$ cat src/rtl/sram_tp_regfile_pkg.sv
// sram_tp_regfile_pkg
//   Shared helpers for the register-file memory.
//   func_log2 : ceil(log2(n)). This is the address width needed to index n entries.
package sram_tp_regfile_pkg;

   function automatic int unsigned func_log2(input int unsigned n);
      int unsigned r;
      r = 0;
      while ((64'd1 << r) < 64'(n)) r = r + 1;
      return r;
   endfunction

endpackage

$ cat src/rtl/sram_tp_regfile.sv
// sram_tp_regfile
//   Two-port (1W/1R) flip-flop based memory for small on-chip buffers.
//   KNOB_REGOUT=0 gives a combinational read. KNOB_REGOUT=1 adds an output register,
//   which adds one cycle of read latency.
//   Out-of-range writes are dropped. Out-of-range reads return 0.
//   A read and a write to the same address in one cycle read the old contents.
// Ports
//   clk, rstn              : clock and asynchronous active-low reset
//   wr_val_i/adr_i/dat_i   : write enable, write address, write data
//   rd_val_i/adr_i         : read request, read address
//   rd_val_o/dat_o         : read valid, read data
module sram_tp_regfile
   import sram_tp_regfile_pkg::*;
#(
   parameter int unsigned KNOB_REGOUT = 0,
   parameter int unsigned SIZE        = 16,
   parameter int unsigned DATA_WD     = 32,
   localparam int unsigned SIZE_WD    = func_log2(SIZE)
) (
   input  logic               clk,
   input  logic               rstn,
   input  logic               wr_val_i,
   input  logic [SIZE_WD-1:0] wr_adr_i,
   input  logic [DATA_WD-1:0] wr_dat_i,
   input  logic               rd_val_i,
   input  logic [SIZE_WD-1:0] rd_adr_i,
   output logic               rd_val_o,
   output logic [DATA_WD-1:0] rd_dat_o
);

   logic [DATA_WD-1:0] w_mem [SIZE];
   logic [DATA_WD-1:0] w_rd_dat;

   // Each entry decodes its own address. An address >= SIZE matches no entry,
   // so that write is dropped without an explicit range check.
   for (genvar g = 0; g < SIZE; g++) begin : g_ent
      logic [DATA_WD-1:0] r_ent;
      always_ff @(posedge clk or negedge rstn) begin
         if (!rstn)
            r_ent <= '0;
         else if (wr_val_i && (wr_adr_i == SIZE_WD'(g)))
            r_ent <= wr_dat_i;
      end
      assign w_mem[g] = r_ent;
   end

   // The read mux defaults to zero, so an unmatched (out-of-range) address returns 0.
   always_comb begin
      w_rd_dat = '0;
      for (int unsigned i = 0; i < SIZE; i++)
         if (rd_adr_i == SIZE_WD'(i)) w_rd_dat = w_mem[i];
   end

   if (KNOB_REGOUT == 0) begin : g_rd_comb
      assign rd_val_o = rd_val_i;
      assign rd_dat_o = w_rd_dat;
   end else begin : g_rd_reg
      logic               r_rd_val;
      logic [DATA_WD-1:0] r_rd_dat;
      always_ff @(posedge clk or negedge rstn) begin
         if (!rstn) begin
            r_rd_val <= 1'b0;
            r_rd_dat <= '0;
         end else begin
            r_rd_val <= rd_val_i;
            if (rd_val_i) r_rd_dat <= w_rd_dat;
         end
      end
      assign rd_val_o = r_rd_val;
      assign rd_dat_o = r_rd_dat;
   end

`ifdef SIM_KNOB_DBG
   always_ff @(posedge clk) begin
      if (rstn) begin
         assert (!wr_val_i || (32'(wr_adr_i) < SIZE));
         assert (!rd_val_i || (32'(rd_adr_i) < SIZE));
      end
   end
`endif

endmodule

$ cat config.mk
export PLATFORM = asap7
export DESIGN_NAME = sram_tp_regfile
export DESIGN_NICKNAME = d
export VERILOG_FILES = /design/src/rtl/sram_tp_regfile_pkg.sv /design/src/rtl/sram_tp_regfile.sv
export SDC_FILE = /design/constraint.sdc
export NUM_CORES = 1
export LEC_CHECK = 0
export BUFFER_PORTS_ARGS = -buffer_cell BUFx4_ASAP7_75t_R
export CORE_MARGIN = 1
export CORE_UTILIZATION = 35
export CORNER = WC
export DETAILED_ROUTE_END_ITERATION = 8
export PLACE_DENSITY_LB_ADDON = 0.08
export SYNTH_ARGS = -nofsm -noshare
export SYNTH_HDL_FRONTEND = slang
export SYNTH_SLANG_ARGS = --single-unit
$ cat constraint.sdc
# times in ps, capacitances in fF
create_clock -name clk -period 397 [get_ports clk]
set_input_delay 59.55 -clock clk [delete_from_list [all_inputs] [get_ports clk]]
set_output_delay 59.55 -clock clk [all_outputs]
set_load 1 [all_outputs]
* Yosys cells after proc, flatten, opt, wreduce, memory -nomap -nowiden
Index checks and enable logic that the tools add are counted.
** Word-level totals
- Flip-flop bits (word level) :: 512
- Input bits :: 44
- Output and inout bits :: 33
- Logic and storage cells :: 80
** Cells by class
- Equal/unequal tests :: 30
- Mux-type cells :: 16
- Reduce and logical (&&, ||, !) cells :: 18
** Operators with widths (count)
- 32-bit two-way mux :: 16
- 4-bit == test (second input constant) :: 16
- 4-bit by 3-bit == test with 1-bit output (second input constant) :: 8
- 4-bit by 2-bit == test with 1-bit output (second input constant) :: 4
- 1-bit logical AND :: 16
- 4-bit by 1-bit == test with 1-bit output (second input constant) :: 2
- 4-bit zero test :: 2

* Logic depth before layout (Yosys ltp)
Gate-level depths: netlist (run 1).
- Word-level depth :: 17
- Depth in mapped cells :: 9

* Worst setup path after synthesis (run 1)
No wires, ideal clock.
- Path type :: input to output
- From :: in rd_adr_i[2]
- To :: out rd_dat_o[18]
- Arrival :: 368.9 ps
- Slack :: -31.4 ps
- Stages on the path :: 7
- Buffers on the path :: 2
- Cells stage by stage :: BUFx6f > OR4x1 > BUFx6f > OA211x2 > AO221x1 > OA222x2 > OAI21x1
** On the way
- Word-level cells in the longest chain between the ends :: 17
- Elaborated cells between the ends (all ways) :: 32
- Those cells by class :: eq/ne: 15; mux: 16; reduce/logical: 1
** Ends and longest elaborated chain
- start: declaration :: line sram_tp_regfile.sv:26 : input logic [SIZE_WD-1:0] rd_adr_i,
- 4-bit zero test :: line sram_tp_regfile.sv:51 : if (rd_adr_i == SIZE_WD'(i)) w_rd_dat = w_mem[i];
- 32-bit two-way mux (15 in a row) :: line sram_tp_regfile.sv:51
- 32-bit two-way mux (*) :: line sram_tp_regfile.sv:51
- end: declaration :: line sram_tp_regfile.sv:28 : output logic [DATA_WD-1:0] rd_dat_o
Every way passes the cells marked *; elsewhere a longest branch is shown, timed or not.

* Final worst setup path (run 1)
- From :: reg g_ent[5].r_ent[0]
- To :: out rd_dat_o[0]
** On the way
- Word-level cells in the longest chain between the ends :: 11
** Ends and longest elaborated chain
- start: declaration :: line sram_tp_regfile.sv:37 : logic [DATA_WD-1:0] r_ent;
- start signal: assignment :: line sram_tp_regfile.sv:42 : r_ent <= wr_dat_i;
- 32-bit two-way mux (11 in a row) :: line sram_tp_regfile.sv:51
Every way passes these cells.

==> out/results.txt, run 1 <==
GRT Total Usage: 0.1045
Iter 0 DRT Violations: 737
Area contributors post-synth: DFFASRHQNx1 (53%), AO21x1 (13%), NOR2x1 (12%)
Peak supply drop: 3.870 mV
Routability Congestion: 0.5616
Slew HR: 0.4862
Final cell count without fillers: 3465
Sequential element share of the synthesized area: 0.5281
Hold Path Class: input port to async pin
Worst-Margin Slew: 164.4 ps
Diode count: 0
RSZ-0062 raised after global routing: yes
Pwr/cell area: 8072 nW/um2
Final Max Slew Viols: 0
Later-pin clock latency in the skew report: 148 ps
DIE WIDTH: 34.41 um
Final critical-path required period: 592.7 ps
Net switching power: 1.045 mW
Die Y: 34.41 um
Largest Register: g_ent.r_ent
Share of the synthesized area in the top cell type: 0.5281
Seq cells post-synth: 512
H-tree depth: 1
Clock sinks: 512
DRT Wirelength: 10610 um
Sequential share of power: 0.478
Area leader, netlist: DFFASRHQNx1
Layout area overhead: 19.42%
Final Skew: 0 ps
CP top delay family: compound AO/OA/AOI/OAI gates
Core region area: 1039 um2
Pre-antenna DRT Iters: 4
CTS buffer count: 31
Max clock buf depth: 3
Worst-path clk slew: 24 ps
Root buf cell: BUFx8
Reg2reg start: g_ent[4].r_ent[16]
Port Buf Inserts: 74
Vias: 26800
Final Hold Fails: 0
Sw Ratio: 0.2951
Worst EP arrival: 533 ps
Routed Antenna Nets: 0
Grt total ovfl: 0
# IOs: 77
Synthesized area per cell: 0.1560 um2
Max reg flops: 512
Nets@finish: 3189
Final setup margin: -195.7 ps
Vias/cell: 7.734
DR WL/cell: 3.063 um
Failing checks: negative setup slack
Clock network power share: 0.267
Most frequent cells in the layout: AO21x1 (534), NOR2x1 (521), DFFASRHQNx1 (512), TIEHIx1 (512), BUFx2 (258)
Commonest non-fill, non-tap cell in the layout: AO21x1
Yosys warning count: 1
Post-synthesis cell type count: 32
Comb pwr share: 0.255
Critical path peak fanout: 2
Pleak: 4142 nW
Residual DRC: 0
Crit path from: g_ent[5].r_ent[0]
Setup crit start kind: flip-flop
Initial Util: 0.3537
Number of buffer and inverter stages on the critical path: 1
Biggest regs: g_ent.r_ent x512
CP cell instances: AND2x2, AO21x1, OA33x2, OA211x2, NOR2x2, OR4x1, BUFx4f
Gate Count Post-Synth: 2356
Place WS: -134.1 ps
CTS tree: built
Critical-path top delay cell: DFFASRHQNx1
Final Setup Violations: 32
Netlist Area Pre-Place: 367.5 um2
Synth async-reset ratio: 1.000
Placed insts: 3265
Full die area: 1184 um2
Post-layout util: 0.4223
Status: complete, but fails checks
First-pass GRT wire length: 15190 um
Vias in the first global route: 23000
Cell Rows: 119
Placed wire-length estimate: 7208 um
Max_cap viols: 0
Pint: 2.493 mW
Largest net degree at the start of global routing: 55
CP Data Required Time: 337 ps
Share of cells above drive strength 1: 0.2416
CP Class: flip-flop to output port
CP Capture Type: output port
Fin crit share: 1.493
Critical path's largest stage delay: 96 ps
Prevailing post-synth register cell: DFFASRHQNx1
Peak Freq: 1.687 GHz
final cells by class:
class / count / area (um2)
well taps: 298 / 8.690
tie cells: 512 / 22.39
clock buffers: 50 / 12.39
inverters: 15 / 0.7290
multi-input cells: 1605 / 155.8
fillers: 5123 / 600.4
flip-flops and latches: 512 / 194.1
clock inverters: 5 / 0.4228
repair buffers: 468 / 44.43
layer usage:
layer,global-route usage,wire length (um)
M2,0.2698,4432
M3,0.2045,4956
M4,0.02440,1033
M5,0.01475,193
M6,0,0
M7,0,0
synthesized netlist by cell type (all sizes together), types with 34 or more instances:
cell         n
OA21        86
AO21       534
OAI21       36
OAI22       56
DFFASRHQN  512
NOR2       526
AOI21       48
NAND2       69
AND2        38
OR4         34
OA22        40
BUF        223
cells by family after synthesis:
logic type	Yosys count	synth area share
AOI/OAI and AO/OA	888	0.2498
and+or+nand+nor	717	0.1733
DFF	512	0.5281
other	1	0.0001190
buffers and inverters	238	0.04871
per-stage QoR:
step	hold slack, ps	setup TNS [ps]	power, mW	area, um2
detailed placement	70.19	-3943	2.553	414.6
finish	6.600	-4464	3.543	438.9
floorplan	31.30	-393.1	2.350	390.9
CTS	4.458	-4773	3.539	437.2
global route	3.445	-5092	3.656	438.9
global placement	72.10	-4028	2.547	414.6
path summary, 6_finish.rpt:
path / end / slack (ps) / depth (start not counted)
max: rd_dat_o[0] / -196 / 7
min: g_ent[12].r_ent[25] / 7 / 4
max reg2reg: g_ent[4].r_ent[16] / 143 / 5
min reg2reg: g_ent[5].r_ent[15] / 111 / 2
max in group asynchronous: g_ent[14].r_ent[28] / 270 / 5
min in group clk: g_ent[8].r_ent[7] / 14 / 3
power groups by stage:
stage	logic, mW	registers, mW	clock network (mW)
final	0.903	1.69	0.945
after CTS	0.887	1.69	0.958
after detailed placement	0.837	1.72	0
after global routing	0.949	1.71	0.996
after global placement	0.831	1.72	0
after floorplan	0.663	1.69	0
tightest hold or removal path, cell delays in order:
cell and delay (ps):
BUFx2 19, BUFx2 24, BUFx12 39, BUFx8 60
timing repair:
action	in CTS	in global routing
hold buffers	85	0
endpoints found under the setup margin	32	32
pin swaps	109	62
setup buffers	39	21
hold endpoints to repair	602	0
(Power assumes the default switching activity.)
==> inputs of run 2 (changes only) <==
--- a/config.mk
+++ b/config.mk
@@ -7,7 +7,7 @@
 export LEC_CHECK = 0
 export BUFFER_PORTS_ARGS = -buffer_cell BUFx4_ASAP7_75t_R
 export CORE_MARGIN = 1
-export CORE_UTILIZATION = 35
+export CORE_UTILIZATION = 25
 export CORNER = WC
 export DETAILED_ROUTE_END_ITERATION = 8
 export PLACE_DENSITY_LB_ADDON = 0.08
==> run 2 against run 1 <==
  * The flow still finishes with violations (negative setup slack)
  * Critical path depth decreased by 1
  * Flip-flop and latch count unchanged
  * Worst hold slack improved by 5.7 ps
  * Total power increased by 2.9%
  * Clock power increased by 10%
  * Via count increased by 0.56%
  * Maximum frequency increased by 2.5%
  * Clock skew unchanged
  * Count of clock-buffer cells in the layout increased by 4
  * Sequential power about the same
  * Routed wire length increased by 12%
  * Utilization decreased by 12 points
  * Critical path type unchanged
  * Critical endpoint is now rd_dat_o[22]
  * Largest power group unchanged
==> out/results.txt, run 2 (synthesis results as in run 1) <==
Final critical-path required period: 578.4 ps
Critical-path top delay cell: DFFASRHQNx1
Grt total ovfl: 0
# IOs: 77
Setup crit start kind: flip-flop
CP Data Required Time: 337 ps
Pwr/cell area: 8185 nW/um2
Clock sinks: 512
CTS buffer count: 36
Critical path's largest stage delay: 98 ps
RSZ-0062 raised after global routing: yes
Biggest regs: g_ent.r_ent x512
Max clock buf depth: 3
Final Skew: 0 ps
DRT Wirelength: 11880 um
Endpoint, Worst Hold: g_ent[14].r_ent[31]
Initial Util: 0.2522
Largest net degree at the start of global routing: 53
Peak Freq: 1.729 GHz
Max_cap viols: 0
Root buf cell: BUFx8
Residual DRC: 0
Final setup margin: -181.4 ps
Worst-path clk slew: 22 ps
Failing checks: negative setup slack
Vias in the first global route: 23570
DIE WIDTH: 40.34 um
Full die area: 1628 um2
Placed wire-length estimate: 8086 um
Max reg flops: 512
Hold Path Class: input port to flip-flop
First-pass GRT wire length: 16570 um
Pre-antenna DRT Iters: 4
Place WS: -173.6 ps
Worst EP arrival: 519 ps
Largest Register: g_ent.r_ent
Share of cells above drive strength 1: 0.2473
Pleak: 4298 nW
Worst Reg-to-Reg Cells: 5
Final cell count without fillers: 3531
GRT Total Usage: 0.08626
Commonest non-fill, non-tap cell in the layout: AO21x1
Routability Congestion: 0.5607
Hold-critical path depth: 3
Iter 0 DRT Violations: 630
Die Y: 40.34 um
Final Setup Violations: 32
CP cell instances: OR4x1, OA211x2, AO221x1, OA222x2, OAI21x1, BUFx4f
Layout area overhead: 21.16%
Final Max Slew Viols: 0
Nets@finish: 3196
Later-pin clock latency in the skew report: 140 ps
Status: complete, but fails checks
Critical path peak fanout: 2
H-tree depth: 2
Diode count: 0
Final Hold Fails: 0
CP Capture Type: output port
Hold Slack: 12.31 ps
R2R Path End: g_ent[7].r_ent[7]
Most frequent cells in the layout: AO21x1 (534), NOR2x1 (519), DFFASRHQNx1 (512), TIEHIx1 (512), BUFx2 (225)
R2R setup slack: 136 ps
Vias: 26950
Routed Antenna Nets: 0
Cell Rows: 141
Peak supply drop: 2.848 mV
Vias/cell: 7.632
Post-layout util: 0.3055
Placed insts: 3339
Core region area: 1458 um2
Reg2reg start: g_ent[7].r_ent[7]
DR WL/cell: 3.364 um
Post-route setup TNS: -4107 ps
Slew HR: 0.4713
CP Class: flip-flop to output port
Hold_sp: wr_dat_i[31]
CTS tree: built
Worst-Margin Slew: 169.2 ps
Port Buf Inserts: 74
Fin crit share: 1.457
==> run 2: changes by cell type in the layout (fill, tap and decap cells not counted), moves of 3 or more <==
cell,change
BUFx2,-33
BUFx3,+13
BUFx4f,+12
BUFx12f,+8
BUFx5,+6
BUFx6f,-6
BUFx16f,+4
INVx3,+4
NAND2x1,-3
NAND2x2,+3
==> run 2: metal layers <==
metal | part of all wire | vias to the layer above | routed length, um | track usage
M3 | 0.49 | 1241 | 5832 | 0.1773
M4 | 0.066 | 120 | 789 | 0.01708
M5 | 0.015 | 0 | 178 | 0.01196
M6 | 0 | 0 | 0 | 0
M2 | 0.43 | 16360 | 5076 | 0.2138
M7 | 0 | - | 0 | 0
M1 | - | 9226 | - | -
==> run 2: final cells by class <==
cell class	instances	area, um2
timing repair buffer	470	46.76
sequential	512	194.1
tap	353	10.29
clock buffer	54	13.75
tie	512	22.39
fill	6546	1012
multi-input combinational	1605	156.3
clock inverter	10	0.9477
inverter	15	0.8019
==> run 2: how the worst max path moves through the flow <==
stage	startpoint	slack [ps]	to
after global placement	rd_adr_i[2]	-176	rd_dat_o[28]
after detailed placement	rd_adr_i[2]	-174	rd_dat_o[28]
after global routing	g_ent[7].r_ent[22]	-207	rd_dat_o[22]
after CTS	g_ent[7].r_ent[22]	-202	rd_dat_o[22]
after floorplan	rd_adr_i[1]	-22	rd_dat_o[18]
final	g_ent[7].r_ent[22]	-181	rd_dat_o[22]
==> run 2: power breakdown <==
group / internal, mW / switching (mW) / total [mW]
clock: 0.573 / 0.465 / 1.04
sequential: 1.46 / 0.230 / 1.69
combinational: 0.521 / 0.388 / 0.912
total: 2.56 / 1.08 / 3.64
==> run 2: critical path: cells and delay by family (launching register included) <==
family	cells	cell delay, ps
AOI/OAI and AO/OA	4	186
DFF	1	98
and+or+nand+nor	1	58
buffers and inverters	1	38
==> run 2: what timing repair did <==
action,4_1_cts,5_1_grt
hold buffers,52,0
pin swaps,103,49
setup endpoints to repair,32,32
setup buffers,50,19
endpoints found under the hold margin,579,0
cloned,6,1
==> run 2: metrics by stage <==
step           instance area [um2]  power (mW)
2_1_floorplan                390.9       2.350
3_3_place_gp                 417.6       2.560
3_5_place_dp                 417.6       2.564
4_1_cts                      443.5       3.656
5_1_grt                      445.3       3.772
6_report                     445.3       3.645
==> inputs of run 3 (changes only) <==
--- a/config.mk
+++ b/config.mk
@@ -9,8 +9,10 @@
 export CORE_MARGIN = 1
 export CORE_UTILIZATION = 25
 export CORNER = WC
+export CTS_CLUSTER_SIZE = 20
 export DETAILED_ROUTE_END_ITERATION = 8
 export PLACE_DENSITY_LB_ADDON = 0.08
+export RECOVER_POWER = 25
 export SYNTH_ARGS = -nofsm -noshare
 export SYNTH_HDL_FRONTEND = slang
 export SYNTH_SLANG_ARGS = --single-unit
==> run 3 against run 2 <==
  * The flow finishes with violations (max-slew violations, negative setup slack)
  * Global-route usage is 0.062 points higher
  * Cell area up 0.17%
  * Worst hold slack gained 1.7 ps
  * Combinational power about the same
  * Routed wire length rose by 0.84%
  * Die area is the same
  * Count of clock-buffer cells in the layout up 1
  * Sequential share of layout area down 0.073 points
  * Critical path type unchanged
==> out/results.txt, run 3 (synthesis results as in run 1) <==
Status: complete, but fails checks
Failing checks: max-slew violations, negative setup slack
Sw Ratio: 0.2977
Core region area: 1458 um2
Layout area overhead: 21.37%
Largest net degree at the start of global routing: 53
DP Area: 417.6 um2
Worst EP arrival: 519 ps
Area occupied by multi-input gates: 156.3 um2
Cell Rows: 141
First-pass GRT wire length: 16670 um
DRT Wirelength: 11980 um
Final Skew: 0 ps
Vias in the first global route: 23580
Full die area: 1628 um2
Slew HR: -0.2811
Fin crit share: 1.457
DIE WIDTH: 40.34 um
Root buf cell: BUFx8
Nets@finish: 3205
Worst-path clk slew: 22 ps
# IOs: 77
Comb pwr share: 0.250
Register area: 194.1 um2
Later-pin clock latency in the skew report: 138 ps
Diode count: 0
Max_cap viols: 0
Worst-Margin Slew: 410.0 ps
Final Max Slew Viols: 200
CP Class: flip-flop to output port
Biggest regs: g_ent.r_ent x512
Most frequent cells in the layout: AO21x1 (534), NOR2x1 (519), DFFASRHQNx1 (512), TIEHIx1 (512), BUFx2 (241)
Max reg flops: 512
CP Data Required Time: 337 ps
Die Y: 40.34 um
Final critical-path required period: 578.3 ps
Hold_sp: wr_dat_i[1]
Pleak: 4312 nW
Crit path from: g_ent[7].r_ent[22]
Final setup margin: -181.3 ps
Sequential share of power: 0.465
Residual DRC: 0
Largest Register: g_ent.r_ent
CP Capture Type: output port
Final Setup Violations: 32
Commonest non-fill, non-tap cell in the layout: AO21x1
Place WS: -173.6 ps
Clock network power share: 0.285
Clock sinks: 512
Initial Util: 0.2522
Port Buf Inserts: 74
Pwr/cell area: 8176 nW/um2
GRT Total Usage: 0.08688
Reg2reg start: g_ent[7].r_ent[7]
Routability Congestion: 0.5607
Iter 0 DRT Violations: 618
Vias/cell: 7.645
Design area: 446.1 um2
Max clock buf depth: 3
RSZ-0062 raised after global routing: yes
CTS buffer count: 36
Critical path peak fanout: 2
Share of cells above drive strength 1: 0.2491
Vias: 27060
Pre-antenna DRT Iters: 4
Net switching power: 1.086 mW
Worst Reg-to-Reg Cells: 5
CTS tree: built
H-tree depth: 2
Hold-critical path depth: 3
Peak supply drop: 2.585 mV
R2R setup slack: 137 ps
Setup crit start kind: flip-flop
DR WL/cell: 3.383 um
Hold Slack: 14.02 ps
Peak Freq: 1.729 GHz
Final Hold Fails: 0
Hold Path Class: input port to flip-flop
Pint: 2.557 mW
Placed wire-length estimate: 8086 um
Routed Antenna Nets: 0
Grt total ovfl: 0
Fill count: 6581
-- run 3: cell count changes in the layout (fill, tap and decap cells not counted), sizes merged --
cell	delta
INV	-2
BUF	+10
CKINVDC	+1
-- run 3: through the flow --
| step | util | TNS [ps] | std cells | power, mW |
|---|---|---|---|---|
| floorplan | - | -393.1 | 2867 | 2.350 |
| global placement | 0.2865 | -5095 | 3339 | 2.560 |
| detailed placement | 0.2865 | -5015 | 3339 | 2.564 |
| CTS | 0.3051 | -4544 | 3521 | 3.657 |
| global route | 0.3060 | -4796 | 3540 | 3.774 |
| finish | 0.3060 | -4141 | 3540 | 3.647 |
-- run 3: worst paths after layout --
kind / to
worst max-delay path: rd_dat_o[22]
worst min-delay path: g_ent[13].r_ent[1]
worst max register to register: g_ent[7].r_ent[7]
worst min register to register: g_ent[7].r_ent[3]
max in group asynchronous: g_ent[1].r_ent[14]
min in group asynchronous: g_ent[15].r_ent[19]
-- run 3: critical path, cell delays in order (launching register included) --
cell and delay (ps):
DFFASRHQNx1 98, OR4x1 57, OA211x2 60, AO221x1 44, OA222x2 47, OAI21x1 36, BUFx4f 38
-- run 3: timing repair --
item / 4_1_cts / 5_1_grt
hold buffers: 56 / 1
hold endpoints to repair: 577 / 3
gates cloned: 5 / 1
setup endpoints to repair: 32 / 32
pin swaps: 106 / 51
setup buffers: 57 / 17
-- run 3: per-layer routing --
layer / GRT usage / wire length (um) / vias to the layer above / share of wire
M7: 0 / 0 / - / 0
M6: 0 / 7 / 0 / 0.00058
M5: 0.01191 / 178 / 3 / 0.015
M4: 0.01727 / 803 / 122 / 0.067
M3: 0.1787 / 5886 / 1323 / 0.49
M2: 0.2153 / 5101 / 16370 / 0.43
M1: - / - / 9244 / -
-- run 3: final cells by class --
class                   instances  area share
flip-flops and latches        512      0.4351
clock buffers                  55     0.03085
multi-input cells            1605      0.3504
well taps                     353     0.02308
inverters                      15    0.001798
repair buffers                479      0.1060
tie cells                     512     0.05020
clock inverters                 9    0.002582
-- run 3: power by group through the flow --
stage | combinational (mW) | clock (mW) | sequential [mW]
4_1_cts | 0.902 | 1.06 | 1.70
6_report | 0.912 | 1.04 | 1.70
5_1_grt | 0.962 | 1.10 | 1.71
3_5_place_dp | 0.847 | 0 | 1.72
3_3_place_gp | 0.843 | 0 | 1.72
2_1_floorplan | 0.663 | 0 | 1.69
